===== src/rtl/ula_multiciclo.sv =====
// Multi-cycle signed ALU. Single-cycle ops finish one cycle after the
// start is sampled. MUL and DIV iterate DATA_WIDTH cycles over operand
// magnitudes, then apply the result sign at the end.
module ula_multiciclo #(
  parameter int DATA_WIDTH   = 16,
  parameter int OPCODE_WIDTH = 4,
  parameter logic [OPCODE_WIDTH-1:0] OP_ADD = OPCODE_WIDTH'(0),
  parameter logic [OPCODE_WIDTH-1:0] OP_SUB = OPCODE_WIDTH'(1),
  parameter logic [OPCODE_WIDTH-1:0] OP_MUL = OPCODE_WIDTH'(2),
  parameter logic [OPCODE_WIDTH-1:0] OP_DIV = OPCODE_WIDTH'(3),
  parameter logic [OPCODE_WIDTH-1:0] OP_AND = OPCODE_WIDTH'(4),
  parameter logic [OPCODE_WIDTH-1:0] OP_OR  = OPCODE_WIDTH'(5),
  parameter logic [OPCODE_WIDTH-1:0] OP_NOT = OPCODE_WIDTH'(6),
  parameter logic [OPCODE_WIDTH-1:0] OP_CMP = OPCODE_WIDTH'(7)
) (
  input  logic                    clk,
  input  logic                    rst_n,
  input  logic                    start,
  input  logic [OPCODE_WIDTH-1:0] opcode,
  input  logic [DATA_WIDTH-1:0]   data1,
  input  logic [DATA_WIDTH-1:0]   data2,
  output logic                    busy,
  output logic                    done,
  output logic [DATA_WIDTH-1:0]   out,
  output logic [4:0]              rflags
);
  localparam int W = DATA_WIDTH;

  typedef enum logic [1:0] {IDLE = 2'd0, ITER = 2'd1, FIN = 2'd2} state_t;

  state_t                  state;
  logic [OPCODE_WIDTH-1:0] op_r;
  logic                    neg_r;   // sign of the MUL/DIV result
  logic [W-1:0]            b_r;     // divisor as latched
  logic [W-1:0]            cnt;
  logic [W-1:0]            mq;      // MUL: multiplier bits; DIV: dividend in, quotient out
  logic [W-1:0]            rem;
  logic [2*W-1:0]          acc;
  logic [2*W-1:0]          mc_sh;   // multiplicand shifted by iteration count

  logic [W-1:0] mag1, mag2, sum, diff, s_out;
  logic [4:0]   s_flags;
  logic         add_ovf, sub_ovf, gt, eq, lt, go_iter;

  logic [W-1:0]   b_mag, rem_nx, q_nx, quot;
  logic [W:0]     rem_sh;
  logic           rem_ge, mul_ovf, div_ovf;
  logic [2*W-1:0] acc_nx, prod;

  // Operand decode for ops that finish without iterating
  always_comb begin
    mag1    = data1[W-1] ? (~data1 + 1'b1) : data1;
    mag2    = data2[W-1] ? (~data2 + 1'b1) : data2;
    sum     = data1 + data2;
    diff    = data1 - data2;
    add_ovf = (data1[W-1] == data2[W-1]) && (sum[W-1] != data1[W-1]);
    sub_ovf = (data1[W-1] != data2[W-1]) && (diff[W-1] != data1[W-1]);
    gt      = $signed(data1) > $signed(data2);
    eq      = data1 == data2;
    lt      = $signed(data1) < $signed(data2);
    go_iter = (opcode == OP_MUL) || ((opcode == OP_DIV) && (data2 != '0));
  end

  // Single-cycle result; DIV only lands here when dividing by zero
  always_comb begin
    s_out   = '0;
    s_flags = '0;
    case (opcode)
      OP_ADD: begin s_out = sum;  s_flags[4] = add_ovf; end
      OP_SUB: begin s_out = diff; s_flags[4] = sub_ovf; end
      OP_CMP: begin s_out = diff; s_flags = {sub_ovf, gt, eq, lt, 1'b0}; end
      OP_DIV: s_flags = 5'b00001;
      OP_AND: s_out = data1 & data2;
      OP_OR:  s_out = data1 | data2;
      OP_NOT: s_out = {{(W-1){1'b0}}, (data1 == '0)};
      default: ;
    endcase
  end

  // One shift-add / restoring-divide step plus sign fix-up of the final step
  always_comb begin
    b_mag   = b_r[W-1] ? (~b_r + 1'b1) : b_r;
    acc_nx  = acc + (mq[0] ? mc_sh : '0);
    rem_sh  = {rem, mq[W-1]};
    rem_ge  = rem_sh >= {1'b0, b_mag};
    rem_nx  = rem_ge ? (rem_sh[W-1:0] - b_mag) : rem_sh[W-1:0];
    q_nx    = {mq[W-2:0], rem_ge};
    prod    = neg_r ? (~acc_nx + 1'b1) : acc_nx;
    mul_ovf = !((&prod[2*W-1:W-1]) || !(|prod[2*W-1:W-1]));
    quot    = neg_r ? (~q_nx + 1'b1) : q_nx;
    div_ovf = !neg_r && q_nx[W-1];
  end

  // Control FSM with registered busy/done/out/rflags
  always_ff @(posedge clk) begin
    if (!rst_n) begin
      state  <= IDLE;
      busy   <= 1'b0;
      done   <= 1'b0;
      out    <= '0;
      rflags <= '0;
      op_r   <= '0;
      neg_r  <= 1'b0;
      b_r    <= '0;
      cnt    <= '0;
      mq     <= '0;
      rem    <= '0;
      acc    <= '0;
      mc_sh  <= '0;
    end else begin
      done <= 1'b0;
      case (state)
        IDLE: if (start) begin
          op_r  <= opcode;
          neg_r <= data1[W-1] ^ data2[W-1];
          b_r   <= data2;
          cnt   <= '0;
          acc   <= '0;
          rem   <= '0;
          mc_sh <= {{W{1'b0}}, mag1};
          mq    <= (opcode == OP_MUL) ? mag2 : mag1;
          busy  <= 1'b1;
          if (go_iter) begin
            state <= ITER;
          end else begin
            out    <= s_out;
            rflags <= s_flags;
            done   <= 1'b1;
            state  <= FIN;
          end
        end
        ITER: begin
          cnt <= cnt + 1'b1;
          if (op_r == OP_MUL) begin
            acc   <= acc_nx;
            mc_sh <= mc_sh << 1;
            mq    <= mq >> 1;
          end else begin
            rem <= rem_nx;
            mq  <= q_nx;
          end
          if (cnt == W'(W-1)) begin
            state  <= FIN;
            done   <= 1'b1;
            out    <= (op_r == OP_MUL) ? prod[W-1:0] : quot;
            rflags <= {((op_r == OP_MUL) ? mul_ovf : div_ovf), 4'b0000};
          end
        end
        FIN: begin
          state <= IDLE;
          busy  <= 1'b0;
        end
        default: begin
          state <= IDLE;
          busy  <= 1'b0;
        end
      endcase
    end
  end
endmodule


===== config.mk =====
export PLATFORM = ihp-sg13g2
export DESIGN_NAME = ula_multiciclo
export DESIGN_NICKNAME = d
export VERILOG_FILES = /design/src/rtl/ula_multiciclo.sv
export SDC_FILE = /design/constraint.sdc
export NUM_CORES = 1
export LEC_CHECK = 0
export BUFFER_PORTS_ARGS = -buffer_cell sg13g2_buf_2
export CORE_MARGIN = 24
export CORE_UTILIZATION = 50
export DETAILED_ROUTE_END_ITERATION = 8
export PLACE_DENSITY_LB_ADDON = 0.05
export SYNTH_ARGS = -nofsm -noshare
export SYNTH_HDL_FRONTEND = slang
export SYNTH_SLANG_ARGS = --single-unit

===== constraint.sdc =====
create_clock -name clk -period 4.65 [get_ports clk]
set_clock_uncertainty 0.05 [all_clocks]
set_input_delay 0.465 -clock clk [delete_from_list [all_inputs] [get_ports clk]]
set_output_delay 0.465 -clock clk [all_outputs]
set_load 0.02 [all_outputs]

Yosys cells after proc, flatten, opt, wreduce, memory -nomap -nowiden
Cells that the tools add are included.
{ "totals": {"reg_bits": 158, "inputBits": 39, "out_inout_bits": 23, "wordCells": 123} }
{ "classes": {"add_sub_neg": 10, "n_lt_le_gt_ge": 3, "n_eq_ne": 20, "muxes": 44, "bitwise": 9, "reduce_logical": 24} }
{ "op_table": {"columns": ["operator", "n"], "rows": [
  ["$mux 16", 14],
  ["$mux 32", 6],
  ["$pmux 16 s2", 4],
  ["$pmux 32 s2", 2],
  ["$add 16x1->16 const B", 5],
  ["$pmux 16 s5", 1],
  ["$not 16->16", 4],
  ["$add 32x1->32 const B", 1],
  ["$add 32x32->32", 1],
  ["$not 32->32", 1],
  ["$sub 16x16->16", 2],
  ["$ge 17x16->1", 1],
  ["$reduce_and 17->1", 1],
  ["$reduce_or 17->1", 1],
  ["$add 16x16->16", 1],
  ["$and 16x16->16", 1],
  ["$eq 16x16->1", 1],
  ["$eq 16x4->1 const B", 1],
  ["$eq 4x3->1 const B", 4],
  ["$gt 16x16->1", 1],
  ["$logic_not 16->1", 1],
  ["$lt 16x16->1", 1],
  ["$or 16x16->16", 1],
  ["$reduce_bool 16->1", 1],
  ["other kinds (25)", 53]
]} }

Depth between registers and ports, before layout
Gate-level depths: netlist of the first run.
{ "depth": {"word_depth": 12, "depth_mapped": 23, "ltp_nobuf": 15} }

Least setup slack after synthesis of the first run
No wires, ideal clock.
{ "synth_timing": {"path_kind": "input to register", "from": "input data1[1]", "to": "register rflags[4]", "setup_time_ps": 119, "t_arrival_ps": 2497, "required_ps": 4481, "setup_slack_ps": 1985, "stages": 18, "n_path_buf": 3, "cell_sequence": "buf_16 nor2b_2 a21oi_1 a221oi_1 o21ai_1 o21ai_1 a221oi_1 or4_1 buf_4 a221oi_1 nor3_2 o21ai_1 a22oi_1 buf_4 mux2_1 a221oi_1 a21oi_1 a21o_1"} }
{ "synth_between": {"elab_chain_len": 7, "word_cells_on_any_way": 10} }
{ "synth_rtl": {"columns": ["element", "line_no", "rtl"], "rows": [
  ["start: declaration", "20", "input logic [DATA_WIDTH-1:0] data1,"],
  ["$add 16x16->16 or $sub 16x16->16 (tied branches)", "54, 55", null],
  ["$ne 1x1->1, on equally long branches", "56, 57", null],
  ["$logic_and 1x1->1, on equally long branches", "56, 57", null],
  ["$pmux 1 s2 *", "68", "case (opcode)"],
  ["$mux 5 *", "123", "if (go_iter) begin"],
  ["$mux 5 *", "113", "IDLE: if (start) begin"],
  ["$pmux 5 s2 *", "112", "case (state)"],
  ["end signal: assignment", "127", "rflags <= s_flags;"],
  ["end signal: assignment", "146", "rflags <= {((op_r == OP_MUL) ? mul_ovf : div_ovf), 4'b0000};"],
  ["end: declaration", "25", "output logic [4:0] rflags"]
]} }
Mark *: on every way between the ends. The rest lies on a longest branch, timed or not. The select of a mux whose other input is x is not followed.
A chain may end at the register's enable or synchronous reset.

Worst setup path in the final report of the first run
{ "layout_timing": {"from": "register mq[0]", "to": "register rflags[4]"} }
{ "layout_between": {"elab_chain_len": 12, "word_cells_on_any_way": 13} }
{ "layout_rtl": {"columns": ["element", "line_no", "rtl"], "rows": [
  ["start: declaration", "36", "logic [W-1:0] mq;"],
  ["start signal: assignment", "121", "mq <= (opcode == OP_MUL) ? mag2 : mag1;"],
  ["start signal: assignment", "137", "mq <= mq >> 1;"],
  ["start signal: assignment", "140", "mq <= q_nx;"],
  ["$mux 32 *", "83", "acc_nx = acc + (mq[0] ? mc_sh : '0);"],
  ["$add 32x32->32 *", "83", null],
  ["$not 32->32", "88", "prod = neg_r ? (~acc_nx + 1'b1) : acc_nx;"],
  ["$add 32x1->32", "88", null],
  ["$mux 32 *", "88", null],
  ["$reduce_or 17->1", "89", "mul_ovf = !((&prod[2*W-1:W-1]) || !(|prod[2*W-1:W-1]));"],
  ["$logic_not 1->1", "89", null],
  ["$logic_or 1x1->1 *", "89", null],
  ["$logic_not 1->1 *", "89", null],
  ["$mux 1 *", "146", null],
  ["$mux 5 *", "142", "if (cnt == W'(W-1)) begin"],
  ["$pmux 5 s2 *", "112", null]
]} }
Marks and branches as above.

==> flow_metrics.py, run 1 <==
metrics = {
    "route": {
        "wl_per_cell_um": 27.5,
        "drt-initial-drc-count": 1206,
        "post-route-drc-count": 0,
        "vias": 17500,
        "detail_route.first_pass.iterations": 8,
        "drt-total-wl_um": 73100,
        "routed_via_density": 6.58,
        "ant_nets": 0,
    },
    "clock_tree": {
        "insertion_delay_ns": 0.38,
        "cts_setup_buffers": 0,
        "clk_pin_slew_ns": 0.03,
        "cts-resized-gates": 0,
        "clock_sinks": 158,
        "cts-buffers-inserted": 49,
        "htreeDepth": 5,
        "cts_tree": "done",
        "cts_max_path_buffers": 3,
        "clockRootBuffer": "buf_8",
        "hold_buffers": 0,
    },
    "worst_setup_path": {
        "critPathKind": "flop to flop",
        "crit_buf_inv": 4,
        "crit_chain": "buf_1 > buf_1 > buf_1 > buf_1 > nand2_1 > a21oi_1 > or4_1 > nor2_2 > a21oi_2 > xnor2_1 > nand4_1 > a221oi_1 > nand2_2 > nor4_2 > mux2_1 > a21oi_1 > nor4_2 > a21oi_1 > a21o_1",
        "max_stage_delay_ns": 0.36,
        "critPathCaptureType": "flop",
        "crit_family": "simple AND/OR/NAND/NOR gates",
        "crit_fanout": 8,
        "crit_arrival_ns": 3.81,
        "worst_path_most_repeated_cell": "buf_1",
        "start_kind": "flop",
        "crit_required_ns": 4.86,
        "slowest_stage": "a221oi_1",
    },
    "synthesis": {
        "ys_types": 42,
        "mappedNetlistArea_sq_mm": 0.0310,
        "ys_top_cells_by_count": "295 x nand2_1, 244 x buf_1, 235 x a21oi_1, 223 x o21ai_1, 205 x nor2_1",
        "synth.most_common_cell": "nand2_1",
        "yosysTopAreaCell": "dfrbpq_1",
        "synth_area_leaders": "dfrbpq_1 25%, nand2_1 6.9%, a21oi_1 6.9%, o21ai_1 6.5%, xnor2_1 5.8%",
        "synthCells": 2538,
        "synthDominantCellAreaShare": 0.250,
        "yosysSeqAreaShare": 0.250,
        "synth_seq_cells": 158,
        "avgSynthCellArea_sq_um": 12.2,
        "yosysWarnings": 1,
        "synth_ff_type": "dfrbpq_1",
    },
    "run_status": {
        "violations": "fanout limit",
        "status": "finished, violations left",
    },
    "cells_and_area": {
        "area_growth_syn_to_layout_pct": 3.97,
        "final_nets": 2697,
        "n_antenna_cell": 0,
        "drive_gt1_frac": 0.0606,
        "fin_area_sq_mm": 0.0322,
        "n_fill_cell": 3678,
    },
    "grt": {
        "antenna_found_initial": 0,
        "grt_max_degree": 17,
        "track_usage": 0.106,
        "grt_pass1_wl_um": 113000,
        "gr-total-overflow": 0,
        "grt_pass1_vias": 16800,
    },
    "die": {
        "design.portCount": 62,
        "initial_utilization": 0.507,
        "core_area_sq_mm": 0.0611,
        "die_x_um": 297,
        "die_y_um": 297,
        "die_area_sq_mm": 0.0882,
        "rows": 65,
        "taps": 0,
    },
    "timing": {
        "drv_fanout": 1,
        "fmax_ghz": 0.278,
        "fin_crit_sh": 0.773,
        "finalWorstSetupSlack_ns": 1.06,
        "setup_viol": 0,
        "finalMaxSlewViolations": 0,
        "tightest_slew_ns": 0.652,
        "final.setup.tns_ns": 0,
        "maxSlewHeadroom": 0.740,
        "rsz0062_at_grt": "false",
        "period_needed_ns": 3.59,
        "finalHoldViolations": 0,
    },
    "placed_design": {
        "dpl.hpwl_um": 58800,
        "place_ws_ns": 1.11,
        "placed_area_sq_mm": 0.0307,
        "place.gp.congestion": 0.504,
        "io_buffers": 61,
    },
    "power_and_ir_drop": {
        "power_density_mw_per_mm2": 128,
        "power_frac_clock": 0.369,
        "peakVddDrop_mv": 10.6,
        "p_int_uw": 3150,
        "p_switching_uw": 959,
        "switching_share": 0.233,
        "p_leak_uw": 1.92,
        "power_frac_seq": 0.472,
        "power_frac_comb": 0.159,
    },
    "job": {
        "max_cap_viol_count": 0,
    },
    "min_path": {
        "hold_path_class": "input pin to flop",
    },
}
[state kept, by name (all words and copies together), names as in the netlist, 4 cells and up]
signal and count:
rflags 5, acc 32, cnt 16, out 16, rem 16, b_r 16
mq 16, op_r 4, mc_sh 32
[routing by layer]
layer / routed length [um] / track usage / up-vias
Metal5: 71 / 0 / -
Metal4: 3760 / 0.00381 / 8
Metal3: 31600 / 0.165 / 572
Metal2: 37700 / 0.268 / 8075
Metal1: - / - / 8828
[power by group through the flow]
stage | Sequential, uW | Combinational (uW) | Clock, uW
6_report | 1940 | 653 | 1520
5_1_grt | 1950 | 722 | 1610
4_1_cts | 1940 | 644 | 1540
3_5_place_dp | 1960 | 640 | 0
3_3_place_gp | 1960 | 632 | 0
2_1_floorplan | 1930 | 561 | 0
[final cells by class]
type | instances | area, sq um | share of cell area
multi-input cells | 1931 | 19300 | 0.597
flip-flops and latches | 158 | 7740 | 0.240
repair buffers | 278 | 2130 | 0.0660
clock buffers | 49 | 1500 | 0.0467
tie cells | 158 | 1150 | 0.0356
inverters | 82 | 452 | 0.0140
clock inverters | 2 | 10.9 | 0.000338
[cell families after synthesis]
| logic type | count (synthesis) | share of synthesized area |
|---|---|---|
| flops | 158 | 0.250 |
| xor+xnor | 176 | 0.0824 |
| buf+inv | 448 | 0.129 |
| other cells | 1 | 0.000234 |
| simple gates | 1085 | 0.311 |
| compound gates | 646 | 0.213 |
| mux | 24 | 0.0141 |
[worst paths after layout]
path / startpoint / endpoint / slack, ns / cells past startpoint
setup / recovery: mq[0] / rflags[4] / 1.06 / 19
hold / removal: data2[7] / b_r[7] / 0.22 / 3
setup reg to reg: mq[0] / rflags[4] / 1.06 / 19
hold reg to reg: rflags[1] / rflags[1] / 0.23 / 2
[stage by stage]
| stage | util | hold slack, ns | instances | total power [uW] |
|---|---|---|---|---|
| 6_report | 0.528 | 0.220 | 2658 | 4120 |
| 5_1_grt | 0.528 | 0.188 | 2658 | 4280 |
| 4_1_cts | 0.528 | 0.202 | 2658 | 4130 |
| 3_5_place_dp | 0.503 | 0.230 | 2607 | 2600 |
| 3_3_place_gp | 0.503 | 0.228 | 2607 | 2590 |
| 2_1_floorplan | - | 0.228 | 2695 | 2490 |
[worst min-delay path: stages]
cell     delay (ns)
buf_2          0.06
nand2_1        0.03
a21oi_1        0.05
[cell usage in the layout (no fill, tap or decap), drive strengths merged, types with 67 or more instances in the layout]
| cell | n |
|---|---|
| buf | 327 |
| nand2 | 302 |
| a21oi | 243 |
| o21ai | 223 |
| nor2 | 208 |
| dfrbpq | 158 |
| tiehi | 158 |
| nand3 | 141 |
| xnor2 | 124 |
| nor3 | 90 |
| inv | 84 |
| a221oi | 77 |
| and2 | 67 |
Note: power is estimated with default switching activity, not from simulation.
==> run 2, diff against run 1 <==
--- a/config.mk
+++ b/config.mk
@@ -5,6 +5,7 @@
 export SDC_FILE = /design/constraint.sdc
 export NUM_CORES = 1
 export LEC_CHECK = 0
+export ABC_AREA = 1
 export BUFFER_PORTS_ARGS = -buffer_cell sg13g2_buf_2
 export CORE_MARGIN = 24
 export CORE_UTILIZATION = 50
==> constraint.sdc (replaced) <==
create_clock -name clk -period 3.3 [get_ports clk]
set_clock_uncertainty 0.05 [all_clocks]
set_input_delay 0.33 -clock clk [delete_from_list [all_inputs] [get_ports clk]]
set_output_delay 0.33 -clock clk [all_outputs]
set_load 0.02 [all_outputs]
==> flow_metrics.py, run 2 <==
metrics = {
    "run_status": {
        "violations": "fanout limit, setup timing",
        "status": "finished, violations left",
    },
    "synthesis": {
        "ys_types": 36,
        "synthCells": 2038,
        "yosysSeqAreaShare": 0.323,
        "synth_area_leaders": "dfrbpq_1 32%, nand2_1 10%, a21oi_1 7.4%, nor2_1 7.4%, o21ai_1 5.6%",
        "avgSynthCellArea_sq_um": 11.8,
        "synth_ff_type": "dfrbpq_1",
        "ys_top_cells_by_count": "339 x nand2_1, 243 x nor2_1, 229 x inv_1, 195 x a21oi_1, 158 x dfrbpq_1",
        "synthDominantCellAreaShare": 0.323,
        "yosysTopAreaCell": "dfrbpq_1",
        "synth.most_common_cell": "nand2_1",
        "yosysWarnings": 1,
        "synth_seq_cells": 158,
        "mappedNetlistArea_sq_mm": 0.0240,
    },
    "power_and_ir_drop": {
        "p_int_uw": 4540,
        "power_frac_comb": 0.178,
        "power_density_mw_per_mm2": 200,
        "switching_share": 0.237,
        "p_leak_uw": 1.23,
        "p_switching_uw": 1410,
        "power_frac_clock": 0.363,
        "peakVddDrop_mv": 14.2,
        "power_frac_seq": 0.459,
    },
    "worst_setup_path": {
        "worst_path_most_repeated_cell": "buf_1",
        "crit_arrival_ns": 3.96,
        "start_kind": "flop",
        "r2r_slack_ns": -0.47,
        "max_stage_delay_ns": 0.20,
        "timing.rr.end": "out[10]",
        "startpoint": "mq[0]",
        "reg2reg_from": "mq[0]",
        "slowest_stage": "dfrbpq_2",
        "crit_buf_inv": 25,
        "crit_family": "buffers and inverters",
        "crit_required_ns": 3.49,
        "critPathKind": "flop to flop",
        "critPathCaptureType": "flop",
        "crit_fanout": 4,
        "reg2regPathDepth": 44,
    },
    "route": {
        "vias": 15200,
        "post-route-drc-count": 0,
        "wl_per_cell_um": 23.8,
        "routed_via_density": 5.84,
        "detail_route.first_pass.iterations": 5,
        "drt-total-wl_um": 61800,
        "drt-initial-drc-count": 927,
        "ant_nets": 0,
    },
    "die": {
        "taps": 0,
        "core_area_sq_mm": 0.0472,
        "die_x_um": 267,
        "rows": 57,
        "design.portCount": 62,
        "die_y_um": 267,
        "initial_utilization": 0.509,
        "die_area_sq_mm": 0.0713,
    },
    "cells_and_area": {
        "area_growth_syn_to_layout_pct": 24.2,
        "largestRegisters": "acc: 32 flops, mc_sh: 32 flops",
        "fin_area_sq_mm": 0.0298,
        "final_nets": 2639,
        "final_cells": 2600,
        "n_fill_cell": 2595,
        "final_common_cell": "buf_1",
        "most-common-layout-cells": "408 x buf_1, 288 x nand2_1, 224 x inv_1",
        "drive_gt1_frac": 0.122,
        "n_antenna_cell": 0,
    },
    "placed_design": {
        "placed_cells": 2365,
        "dpl.hpwl_um": 45300,
        "io_buffers": 61,
        "place.gp.congestion": 0.500,
        "placed_area_sq_mm": 0.0264,
        "place_ws_ns": -0.332,
    },
    "clock_tree": {
        "insertion_delay_ns": 0.37,
        "clockRootBuffer": "buf_8",
        "cts_tree": "done",
        "cts_max_path_buffers": 3,
        "clock_sinks": 158,
        "cts-buffers-inserted": 49,
        "htreeDepth": 5,
        "clk_pin_slew_ns": 0.03,
    },
    "timing": {
        "tightest_slew_ns": 0.579,
        "finalMaxSlewViolations": 0,
        "finalHoldViolations": 0,
        "fmax_ghz": 0.265,
        "rsz0062_at_grt": "true",
        "period_needed_ns": 3.77,
        "setup_viol": 12,
        "fin_crit_sh": 1.14,
        "finalWorstSetupSlack_ns": -0.474,
        "drv_fanout": 1,
        "maxSlewHeadroom": 0.769,
    },
    "grt": {
        "busiest_layer": "Metal2",
        "grt_pass1_vias": 15000,
        "grt_max_degree": 17,
        "metal4_usage": 0.00705,
        "track_usage": 0.112,
        "grt_use_metal2": 0.267,
        "gr-total-overflow": 0,
        "antenna_found_initial": 0,
        "grt_pass1_wl_um": 96100,
        "grtUsagemetal3": 0.183,
    },
    "min_path": {
        "hold_path_class": "input pin to flop",
        "min_from": "opcode[3]",
        "min_to": "op_r[3]",
        "holdPathStages": 3,
    },
    "job": {
        "max_cap_viol_count": 0,
    },
}
## run 2: cell types whose count changed in the layout (fill, tap and decap cells not counted), sizes merged, moves of 30 or more
cell    delta
nand2     +85
a21o      -37
a21oi     -47
or2       -30
buf      +227
a221oi    -32
and2      -59
o21ai     -74
inv      +152
nor4      -31
xnor2     -48
nor3      -63
nor2      +48
## run 2: timing repair
| action | 4_1_cts | 5_1_grt |
|---|---|---|
| endpoints found under the setup margin | 8 | 34 |
| hold buffers | 0 | 0 |
| pin swaps | 44 | 60 |
| setup buffers | 194 | 61 |
| gates resized for setup | 54 | 81 |
## run 2: routing by layer
layer / wire length [um] / share of wire
Metal2: 30300 / 0.49
Metal3: 27800 / 0.45
Metal4: 3640 / 0.059
Metal5: 78 / 0.0013
## run 2: area by class of cell
| cell class | count | area (sq um) | share of cell area |
|---|---|---|---|
| Clock buffer | 49 | 1500 | 0.0505 |
| Clock inverter | 2 | 10.9 | 0.000366 |
| Inverter | 234 | 1310 | 0.0440 |
| Tie cell | 158 | 1150 | 0.0385 |
| Sequential cell | 158 | 7750 | 0.260 |
| Multi-Input combinational cell | 1494 | 14100 | 0.473 |
| Timing Repair Buffer | 505 | 3960 | 0.133 |
## run 2: power groups by stage
| stage | clock network [uW] | logic [uW] | registers [uW] |
|---|---|---|---|
| final | 2160 | 1060 | 2740 |
| after global routing | 2270 | 1170 | 2740 |
| after CTS | 2180 | 971 | 2730 |
| after detailed placement | 0 | 840 | 2760 |
| after global placement | 0 | 827 | 2750 |
| after floorplan | 0 | 585 | 2740 |
## run 2: worst max path at each step
| stage | end | slack (ns) | depth (start not counted) |
|---|---|---|---|
| floorplan | rflags[4] | 0.02 | 40 |
| global placement | rflags[4] | -0.23 | 39 |
| detailed placement | rflags[4] | -0.33 | 40 |
| CTS | rflags[4] | -0.23 | 42 |
| global route | out[10] | -0.75 | 44 |
| finish | out[10] | -0.47 | 44 |
## run 2: logic make-up (layout without fill, tap and decap cells)
family,after synthesis,in the layout,share of synthesized area
flops,158,158,0.323
other cells,1,158,0.000303
xor+xnor,105,105,0.0636
compound gates,457,457,0.190
buf+inv,385,790,0.103
simple gates,932,932,0.321
## run 2: through the flow
step / setup TNS, ns / hold slack [ns] / utilization / total power [uW]
after CTS: -0.609 / 0.0758 / 0.625 / 5880
after floorplan: 0 / 0.215 / - / 3330
final: -2.22 / 0.115 / 0.632 / 5960
after global placement: -0.264 / 0.231 / 0.560 / 3580
after global routing: -6.74 / 0.0881 / 0.632 / 6180
after detailed placement: -0.683 / 0.232 / 0.560 / 3600
## run 2: worst min-delay path, cell delays in order
cell	delay, ns
buf_2	0.08
nand2_1	0.05
o21ai_1	0.04
